==> src/rtl/gearbox_pkg.sv <==
// Shared constants and helpers for the 20->66 receive gearbox.
// Contents: lane/block/buffer widths, sync-header encodings, header check.
package gearbox_pkg;

    localparam int unsigned LANE_W = 20;
    localparam int unsigned BLK_W  = 66;
    localparam int unsigned BUF_W  = 86;
    // Fill count never exceeds 85, so 7 bits are enough.
    localparam int unsigned CNT_W  = 7;

    typedef logic [1:0] sh_t;

    localparam sh_t SH_DATA = 2'b10;
    localparam sh_t SH_CTRL = 2'b01;

    // A sync header is valid only when its two bits differ.
    function automatic logic sh_good(input sh_t sh);
        return (sh == SH_DATA) || (sh == SH_CTRL);
    endfunction

endpackage

==> src/rtl/gearbox_lock_mon.sv <==
// Header lock monitor: counts consecutive good sync headers on emitted blocks.
// Ports:
//   clk, sclr    - clock, asynchronous active-high reset
//   blk_valid    - a block is being registered on this edge
//   blk_hdr      - sync header of that block
//   word_locked  - high once LOCK_GOOD_CNT consecutive good headers are seen;
//                  cleared on the same edge as any bad header
module gearbox_lock_mon
    import gearbox_pkg::*;
#(
    parameter int unsigned LOCK_GOOD_CNT = 32
)
(
    input  logic clk,
    input  logic sclr,
    input  logic blk_valid,
    input  sh_t  blk_hdr,
    output logic word_locked
);

    localparam int unsigned GW = $clog2(LOCK_GOOD_CNT + 1);

    logic [GW-1:0] good_cnt;

    always_ff @(posedge clk or posedge sclr) begin
        if (sclr) begin
            good_cnt    <= '0;
            word_locked <= 1'b0;
        end else if (blk_valid) begin
            if (sh_good(blk_hdr)) begin
                // Saturate so a long good run cannot wrap and drop lock.
                if (good_cnt != GW'(LOCK_GOOD_CNT))
                    good_cnt <= good_cnt + GW'(1);
                if (good_cnt >= GW'(LOCK_GOOD_CNT - 1))
                    word_locked <= 1'b1;
            end else begin
                good_cnt    <= '0;
                word_locked <= 1'b0;
            end
        end
    end

endmodule

==> src/rtl/gearbox_20_to_66.sv <==
// Receive gearbox: packs a continuous 20-bit lane into 66-bit 64b/66b blocks,
// with optional bit-slip hunting for the 2-bit sync header.
// Optional feature macro: GEARBOX_LOCK_STATUS_EN (adds word_locked port).
// Ports:
//   clk           - clock, rising edge
//   sclr          - asynchronous active-high reset
//   slip_to_frame - 1: slip one bit after each bad header; 0: free-run
//   din[19:0]     - lane data, din[0] oldest
//   dout[65:0]    - block, dout[0] oldest, dout[1:0] sync header
//   dout_valid    - one-cycle strobe qualifying dout
//   word_locked   - header lock status (GEARBOX_LOCK_STATUS_EN only)
module gearbox_20_to_66
    import gearbox_pkg::*;
#(
    parameter int unsigned LOCK_GOOD_CNT = 32
)
(
    input  logic              clk,
    input  logic              sclr,
    input  logic              slip_to_frame,
    input  logic [LANE_W-1:0] din,
    output logic [BLK_W-1:0]  dout,
    output logic              dout_valid
`ifdef GEARBOX_LOCK_STATUS_EN
    ,
    output logic              word_locked
`endif
);

    localparam logic [CNT_W-1:0] LANE_N = CNT_W'(LANE_W);
    localparam logic [CNT_W-1:0] BLK_N  = CNT_W'(BLK_W);

    logic [BUF_W-1:0] bit_buf;   // valid bits at [cnt-1:0], zeros above
    logic [CNT_W-1:0] cnt;
    logic             slip_pend;

    logic [BUF_W-1:0] comb;
    logic [CNT_W-1:0] n;
    logic             emit;

    always_comb begin
        comb = bit_buf | (BUF_W'(din) << cnt);
        n    = cnt + LANE_N;
        // A pending slip drops the oldest bit of the combined word.
        if (slip_pend) begin
            comb = comb >> 1;
            n    = n - CNT_W'(1);
        end
        emit = (n >= BLK_N);
    end

    always_ff @(posedge clk or posedge sclr) begin
        if (sclr) begin
            bit_buf    <= '0;
            cnt        <= '0;
            slip_pend  <= 1'b0;
            dout       <= '0;
            dout_valid <= 1'b0;
        end else begin
            // Judged on the registered block, so at most one slip per block.
            slip_pend <= dout_valid && slip_to_frame && !sh_good(dout[1:0]);
            if (emit) begin
                dout       <= comb[BLK_W-1:0];
                dout_valid <= 1'b1;
                bit_buf    <= comb >> BLK_W;
                cnt        <= n - BLK_N;
            end else begin
                dout_valid <= 1'b0;
                bit_buf    <= comb;
                cnt        <= n;
            end
        end
    end

`ifdef GEARBOX_LOCK_STATUS_EN
    // Fed with the block being registered so lock tracks dout on the same edge.
    gearbox_lock_mon #(
        .LOCK_GOOD_CNT(LOCK_GOOD_CNT)
    ) u_lock_mon (
        .clk        (clk),
        .sclr       (sclr),
        .blk_valid  (emit),
        .blk_hdr    (comb[1:0]),
        .word_locked(word_locked)
    );
`else
    // Lock threshold has no effect without the status port.
    if (LOCK_GOOD_CNT == 0) begin : g_no_lock_mon
    end
`endif

endmodule

==> config.mk <==
export PLATFORM = ihp-sg13g2
export DESIGN_NAME = gearbox_20_to_66
export DESIGN_NICKNAME = d
export VERILOG_FILES = /design/src/rtl/gearbox_pkg.sv /design/src/rtl/gearbox_lock_mon.sv /design/src/rtl/gearbox_20_to_66.sv
export SDC_FILE = /design/constraint.sdc
export NUM_CORES = 1
export LEC_CHECK = 0
export ABC_CLOCK_PERIOD_IN_PS = 4200
export BUFFER_PORTS_ARGS = -buffer_cell sg13g2_buf_4
export CAP_MARGIN = 20
export CORE_ASPECT_RATIO = 2
export CORE_MARGIN = 22
export CORE_UTILIZATION = 45
export DETAILED_ROUTE_END_ITERATION = 16
export PLACE_DENSITY = 0.67
export REMOVE_ABC_BUFFERS = 1
export SKIP_CTS_REPAIR_TIMING = 1
export SLEW_MARGIN = 20
export SYNTH_ARGS = -nofsm -noshare
export SYNTH_HDL_FRONTEND = slang
export SYNTH_SLANG_ARGS = --single-unit
==> constraint.sdc <==
create_clock -name clk -period 4.2 [get_ports clk]
set_clock_uncertainty 0.2 [all_clocks]
set_input_delay 0.42 -clock clk [delete_from_list [all_inputs] [get_ports clk]]
set_output_delay 0.42 -clock clk [all_outputs]
set_load 0.01 [all_outputs]
==> results of run 1 <==
## cells by family (layout without fill, tap and decap cells)
logic type | count (synthesis) | after routing
AOI/OAI and AO/OA | 238 | 238
xor gates and xnor gates | 5 | 5
buffers and inverters | 122 | 289
DFF | 161 | 161
muxes | 145 | 145
and+or+nand+nor | 326 | 326
## critical path, cell delays in order (launching register included)
cell and delay (ns):
dfrbpq_1 0.28, buf_1 0.21, buf_1 0.22, buf_1 0.20, buf_1 0.22, buf_1 0.20
mux2_1 0.20, mux2_1 0.24, a221oi_1 0.28, a221oi_1 0.29, mux2_1 0.20, mux2_1 0.13
## stage by stage
step           setup TNS, ns  std cells  cell area, um2  hold WS [ns]  setup slack, ns
2_1_floorplan         -83.43        894           16900        0.0854            -1.06
5_1_grt                    0       1164           21300        0.0247            0.967
4_1_cts                    0       1164           21300        0.0473             1.18
3_3_place_gp               0       1114           19100        0.0679             1.29
6_report                   0       1164           21300        0.0812             1.21
3_5_place_dp               0       1114           19100        0.0782             1.18
## cell usage after synthesis (6+ instances only)
| cell | n |
|---|---|
| dfrbpq_1 | 161 |
| mux2_1 | 113 |
| nor2_1 | 91 |
| a221oi_1 | 85 |
| nand2_1 | 71 |
| a21oi_1 | 57 |
| and2_1 | 54 |
| buf_1 | 49 |
| o21ai_1 | 48 |
| nor3_1 | 43 |
| buf_2 | 32 |
| mux4_1 | 31 |
| a21o_1 | 30 |
| buf_4 | 19 |
| a22oi_1 | 18 |
| inv_1 | 16 |
| and3_1 | 12 |
| nand2b_1 | 12 |
| or2_1 | 9 |
| nor4_1 | 8 |
| nor2b_1 | 6 |
## final cells by class
| class | instances | area [um2] |
|---|---|---|
| fill | 2137 | 18000 |
| inverter | 19 | 112 |
| sequential | 161 | 7890 |
| clock buffer | 49 | 2220 |
| multi-input combinational | 714 | 8870 |
| timing repair buffer | 220 | 2240 |
| clock inverter | 1 | 5.44 |
## layer usage
metal	GRT usage	vias to the layer above	part of all wire
Metal3	0.140	573	0.39
Metal1	-	4168	-
Metal2	0.277	4262	0.49
Metal5	0	-	0.0016
Metal4	0.0204	12	0.13
## sequential cells by signal, indices dropped and copies added, names as in the netlist
| name | flops |
|---|---|
| dout_valid | 1 |
| slip_pend | 1 |
| cnt | 7 |
| dout | 66 |
| bit_buf | 86 |
## power by group through the flow
| stage | sequential, mW | combinational (mW) | clock [mW] |
|---|---|---|---|
| finish | 3.39 | 4.52 | 2.30 |
| global route | 3.44 | 4.91 | 2.38 |
| CTS | 3.40 | 4.50 | 2.31 |
| detailed placement | 3.41 | 4.47 | 0 |
| global placement | 3.40 | 4.42 | 0 |
| floorplan | 3.52 | 2.84 | 0 |
## worst paths after layout
path	from	end	slack, ns	cells after the start
worst max-delay path	cnt[1]	dout[55]	1.21	11
worst min-delay path	slip_to_frame	slip_pend	0.08	2
worst max register to register	cnt[1]	dout[55]	1.21	11
worst min register to register	dout[5]	dout[5]	0.08	2
max in group asynchronous	sclr	slip_pend	2.39	7
min in group asynchronous	sclr	bit_buf[37]	0.29	2
==> flow_summary.ini, run 1 <==
[logic_synthesis]
synth_warnings = 1
synth_area_leaders = dfrbpq_1 (44%), mux2_1 (11%), a221oi_1 (6.9%)
netlist_instances = 997
synth_comb_area_leader = multiplexers
synth_compound_area_frac = 0.154
netlist_area_um2 = 17900
synth_flop_cell = dfrbpq_1
synth_seq_cells = 161
yosys.area.top_type = dfrbpq_1
synthSimpleGateAreaFrac = 0.155
synth.distinct_cells = 37
muxShareOfSynthArea = 0.182
syn_area_per_cell_um2 = 18.0
seq_area_frac_synth = 0.441
synth_xor_area_frac = 0.00405
yosys.area.top_type_share = 0.441

[power_and_ir_drop]
irDropWorstVdd_mv = 13.3
total_power_mw = 10.2
power_density_nw_per_um2 = 479
p_seq_frac = 0.332
swShare = 0.334
p_leak_nw = 1290
p_clk_frac = 0.225
p_comb_frac = 0.443
p_sw_mw = 3.42
power.internal_mw = 6.80

[placement]
dp_hpwl_um = 36900
port_buffers = 89
place.gp.congestion = 0.563

[sta]
max_freq_mhz = 335
finalCritPeriodShare = 0.711
hold_viol_final = 0
setup_violations = 0
drv_slew = 0
drv_fanout = 1
grt_setup_unrepaired = false
fin_crit_ns = 2.99
relSlewSlack = 0.774
tightest_slew_ns = 0.567

[floorplan]
fp-row-count = 74
tap_cells = 0
die_w_um = 185
coreArea_um2 = 39300
io_pins = 90
die_area_um2 = 60300
start_util = 0.455
die_h_um = 326

[final_layout]
syn_to_final_growth_pct = 19.2
utilization = 0.542
mostFrequentLayoutCells = dfrbpq_1 (161), buf_1 (130), mux2_1 (113)
layout_commonest_cell = dfrbpq_1
drive_above_1_share = 0.127
insertedDiodeCount = 0
fin_nets = 1188

[drt]
drtIter0Drc = 916
dr_wl_metal3_um = 18100
route.metal4.wl_um = 6000
wl_per_cell_um = 40.3
wl_metal2_um = 22800
firstDrtPassIters = 5
drc = 0
antenna_left = 0
vias_per_cell = 7.74
drt_wl_total_um = 46900
num_vias = 9015

[global_routing]
grt_pass1_vias = 8770
grtUsageTotal = 0.105
grt_overflow = 0
grt_start_max_net_pins = 17
grt_pass1_wl_um = 69000
antenna_found_initial = 0

[outcome]
violations = max-fanout violations
status = finished, violations left

[cts]
htree_num_levels = 5
numClockSinks = 161
clockBufferDepth = 3
path_clk_slew_ns = 0.02
cts_tree = built
cts_buffers = 49
clock_latency_ns = 0.30
cts_root_buf = buf_16

[critical_path]
critPathKind = flop to flop
cp_max_fo = 8
end_kind = flop
setup.worst_path.start_class = flop
cp.arrival_ns = 2.96
cp.required_ns = 4.17

[run]
cap_violations = 0

[worst_hold_path]
hold_path_class = primary input to flop
Power figures use the tool's default switching activity.
==> inputs of run 2 (changes only) <==
--- a/config.mk
+++ b/config.mk
@@ -5,14 +5,14 @@
 export SDC_FILE = /design/constraint.sdc
 export NUM_CORES = 1
 export LEC_CHECK = 0
-export ABC_CLOCK_PERIOD_IN_PS = 4200
+export ABC_CLOCK_PERIOD_IN_PS = 2700
 export BUFFER_PORTS_ARGS = -buffer_cell sg13g2_buf_4
 export CAP_MARGIN = 20
 export CORE_ASPECT_RATIO = 2
 export CORE_MARGIN = 22
 export CORE_UTILIZATION = 45
 export DETAILED_ROUTE_END_ITERATION = 16
-export PLACE_DENSITY = 0.67
+export PLACE_DENSITY = 0.69
 export REMOVE_ABC_BUFFERS = 1
 export SKIP_CTS_REPAIR_TIMING = 1
 export SLEW_MARGIN = 20
==> constraint.sdc (replaced) <==
create_clock -name clk -period 2.7 [get_ports clk]
set_clock_uncertainty 0.2 [all_clocks]
set_input_delay 0.27 -clock clk [delete_from_list [all_inputs] [get_ports clk]]
set_output_delay 0.27 -clock clk [all_outputs]
set_load 0.01 [all_outputs]
==> flow_summary.ini, run 2 (synthesis gave the netlist of run 1 again) <==
[worst_hold_path]
min_path_cells = 1
hold_path_class = flop to flop
min_from = dout_valid
min_delay_worst_endpoint = slip_pend

[power_and_ir_drop]
p_seq_frac = 0.330
swShare = 0.336
p_sw_mw = 5.39
power_density_nw_per_um2 = 744
power.internal_mw = 10.7
p_leak_nw = 1270
irDropWorstVdd_mv = 9.31
p_comb_frac = 0.447
p_clk_frac = 0.223

[final_layout]
fin_nets = 1214
regMostFlops = bit_buf
reg_top3 = bit_buf (86), dout (66), cnt (7)
mostFrequentLayoutCells = dfrbpq_1 (161), buf_1 (141), mux2_1 (113)
insertedDiodeCount = 0
layout_commonest_cell = dfrbpq_1
drive_above_1_share = 0.136
largest_reg_flops = 86
fin_area_um2 = 21600
syn_to_final_growth_pct = 20.6
fillers = 2125
utilization = 0.549

[sta]
finalCritPeriodShare = 0.900
grt_setup_unrepaired = false
setup_violations = 0
tightest_slew_ns = 0.508
drv_fanout = 1
fin_tns_setup_ns = 0
relSlewSlack = 0.798
drv_slew = 0
hold_viol_final = 0
fin_crit_ns = 2.43
max_freq_mhz = 412

[placement]
dp_hpwl_um = 37900
port_buffers = 89
placed_cell_area_um2 = 19300
place.gp.congestion = 0.615

[drt]
highest_layer = Metal5
dr_wl_metal3_um = 17900
num_vias = 9440
vias_per_cell = 7.93
route.metal4.wl_um = 6650
firstDrtPassIters = 5
drc = 0
antenna_left = 0
wl_per_cell_um = 40.1
drt_wl_total_um = 47700
wl_metal2_um = 23000
drtIter0Drc = 958

[cts]
cts_root_buf = buf_16
htree_num_levels = 5
numClockSinks = 161
cts_buffers = 49
clockBufferDepth = 3
cts_tree = built
path_clk_slew_ns = 0.02
clock_latency_ns = 0.30

[outcome]
status = finished, violations left
violations = max-fanout violations

[floorplan]
tap_cells = 0
coreArea_um2 = 39300
start_util = 0.455
die_w_um = 185
io_pins = 90
die_area_um2 = 60300
die_h_um = 326
fp-row-count = 74

[critical_path]
cp.required_ns = 2.68
r2r-end = dout[51]
cp_max_fo = 8
cp.arrival_ns = 2.41
critPathKind = flop to flop
regToRegStartpoint = cnt[1]
reg2reg_setup_slack_ns = 0.27
setup.worst_path.start_class = flop
r2r_cells = 8
end_kind = flop

[run]
cap_violations = 0

[global_routing]
grt_pass1_wl_um = 69800
grtUsageTotal = 0.106
grt_start_max_net_pins = 17
grt_overflow = 0
grt_pass1_vias = 9002
antenna_found_initial = 0
run 2: cell count changes in the layout (fill, tap and decap cells not counted), sizes merged:
cell	change
dlygate4sd3	+1
buf	+25
run 2: how the worst max path moves through the flow:
stage,from,endpoint,slack (ns)
floorplan,slip_pend,bit_buf[15],-2.56
global placement,cnt[1],dout[62],0.35
detailed placement,cnt[1],dout[62],0.33
CTS,cnt[1],dout[62],0.32
global route,cnt[1],bit_buf[9],0.17
finish,cnt[1],dout[51],0.27
run 2: per-layer routing:
metal / GRT usage / up-vias
Metal5: 0 / -
Metal4: 0.0258 / 17
Metal3: 0.137 / 699
Metal2: 0.281 / 4508
Metal1: - / 4216
run 2: power groups by stage:
stage	combinational, mW	sequential [mW]	clock [mW]
after global routing	7.73	5.38	3.72
final	7.18	5.30	3.58
after CTS	7.11	5.31	3.60
after detailed placement	7.07	5.32	0
after global placement	7.00	5.32	0
after floorplan	4.38	5.47	0
run 2: final cells by class:
| cell class | instances | area, um2 | area share |
|---|---|---|---|
| clock buffer | 49 | 2220 | 0.103 |
| timing repair buffer | 246 | 2490 | 0.115 |
| inverter | 19 | 112 | 0.00521 |
| clock inverter | 1 | 5.44 | 0.000252 |
| sequential | 161 | 7890 | 0.365 |
| multi-input combinational | 714 | 8870 | 0.411 |
run 2: critical path, stage by stage, from the launching register on:
cell and delay [ns]:
dfrbpq_1 0.27, buf_1 0.22, buf_1 0.21, mux4_1 0.27, mux2_1 0.27, mux2_1 0.23, a221oi_1 0.31, a21oi_1 0.20
mux2_1 0.14
run 2: through the flow:
stage	std cells	total power, mW	hold slack (ns)	setup WS, ns
2_1_floorplan	894	9.85	0.0854	-2.56
3_3_place_gp	1139	12.3	0.0718	0.352
3_5_place_dp	1139	12.4	0.0792	0.332
4_1_cts	1189	16.0	-0.108	0.323
5_1_grt	1190	16.8	0.0796	0.168
6_report	1190	16.1	0.0800	0.270
==> inputs of run 3 (changes only) <==
--- a/config.mk
+++ b/config.mk
@@ -6,13 +6,13 @@
 export NUM_CORES = 1
 export LEC_CHECK = 0
 export ABC_CLOCK_PERIOD_IN_PS = 2700
-export BUFFER_PORTS_ARGS = -buffer_cell sg13g2_buf_4
 export CAP_MARGIN = 20
 export CORE_ASPECT_RATIO = 2
 export CORE_MARGIN = 22
 export CORE_UTILIZATION = 45
 export DETAILED_ROUTE_END_ITERATION = 16
-export PLACE_DENSITY = 0.69
+export DONT_BUFFER_PORTS = 1
+export PLACE_DENSITY = 0.67
 export REMOVE_ABC_BUFFERS = 1
 export SKIP_CTS_REPAIR_TIMING = 1
 export SLEW_MARGIN = 20
==> flow_summary.ini, run 3 (synthesis gave the netlist of run 1 again) <==
[outcome]
status = finished, violations left
violations = max-fanout violations

[drt]
highest_layer = Metal5
wl_metal2_um = 23500
dr_wl_metal3_um = 17400
route.metal4.wl_um = 5980
antenna_left = 0
vias_per_cell = 8.00
wl_per_cell_um = 42.7
drt_wl_total_um = 46900
firstDrtPassIters = 5
drc = 0
num_vias = 8805
drtIter0Drc = 1027

[cts]
clock_latency_ns = 0.30
path_clk_slew_ns = 0.02
clockBufferDepth = 3
cts_tree = built
cts_buffers = 49
htree_num_levels = 5
cts_root_buf = buf_16
numClockSinks = 161

[global_routing]
grt_pass1_vias = 8468
grtUsageTotal = 0.105
grt_pass1_wl_um = 68500
grt_start_max_net_pins = 17
antenna_found_initial = 0
grt_overflow = 0

[final_layout]
layout_commonest_cell = dfrbpq_1
largest_reg_flops = 86
reg_top3 = bit_buf (86), dout (66), cnt (7)
drive_above_1_share = 0.0691
fin_nets = 1124
insertedDiodeCount = 0
syn_to_final_growth_pct = 13.3
regMostFlops = bit_buf
mostFrequentLayoutCells = dfrbpq_1 (161), buf_1 (137), mux2_1 (113)

[sta]
relSlewSlack = 0.791
fin_hold_ws_ns = 0.112
finalCritPeriodShare = 0.877
tightest_slew_ns = 0.523
fin_crit_ns = 2.37
hold_viol_final = 0
grt_setup_unrepaired = false
setup_violations = 0
drv_fanout = 1
max_freq_mhz = 422
drv_slew = 0

[critical_path]
setup.worst_path.start_class = flop
critPathKind = flop to flop
end_kind = flop
cp.required_ns = 2.68
cp_max_fo = 8
cp.arrival_ns = 2.35
reg2reg_setup_slack_ns = 0.33

[floorplan]
coreArea_um2 = 39300
die_h_um = 326
tap_cells = 0
io_pins = 90
fp-row-count = 74
start_util = 0.455
die_w_um = 185
die_area_um2 = 60300

[worst_hold_path]
hold_path_class = flop to flop

[placement]
port_buffers = 0
place.gp.congestion = 0.601
dp_hpwl_um = 37400

[run]
cap_violations = 0
## run 3: cell count changes in the layout (fill, tap and decap cells not counted)
cell | before | now
buf_2 | 12 | 16
buf_4 | 91 | 2
buf_1 | 141 | 137
buf_8 | 1 | 0
## run 3: metrics by stage
| step | instance area, um2 | util | setup slack [ns] | instances | setup TNS (ns) |
|---|---|---|---|---|---|
| global route | 20300 | 0.516 | 0.215 | 1100 | 0 |
| finish | 20300 | 0.516 | 0.331 | 1100 | 0 |
| global placement | 18000 | 0.458 | 0.380 | 1049 | 0 |
| CTS | 20300 | 0.515 | 0.362 | 1099 | 0 |
| detailed placement | 18000 | 0.458 | 0.345 | 1049 | 0 |
| floorplan | 16900 | - | -2.56 | 894 | -429.72 |
## run 3: cell type report
type,instances,area [um2]
clock buffer,49,2220
sequential,161,7890
multi-input combinational,714,8870
clock inverter,1,5.44
inverter,19,112
timing repair buffer,156,1180
fill,2187,19100
## run 3: path summary, 6_finish.rpt
check	cells past startpoint	from	end
worst min register to register	1	dout_valid	slip_pend
worst max register to register	8	cnt[0]	dout[51]
worst max-delay path	8	cnt[0]	dout[51]
worst min-delay path	1	dout_valid	slip_pend
min in group asynchronous	2	sclr	bit_buf[1]
max in group asynchronous	4	sclr	bit_buf[58]
## run 3: metal layers
| layer | up-vias | global-route usage |
|---|---|---|
| Metal1 | 4036 | - |
| Metal2 | 4196 | 0.278 |
| Metal3 | 564 | 0.134 |
| Metal4 | 9 | 0.0267 |
| Metal5 | - | 0 |
## run 3: critical path: stages (launching register included)
cell and delay, ns:
dfrbpq_1 0.29, buf_2 0.23, buf_1 0.19, mux4_1 0.30
mux2_1 0.27, mux2_1 0.21, a221oi_1 0.27, a21oi_1 0.16
mux2_1 0.13
Power of run 3 is not shown: default switching activity piles up to over one toggle a cycle in this logic, so the estimate is an artifact.
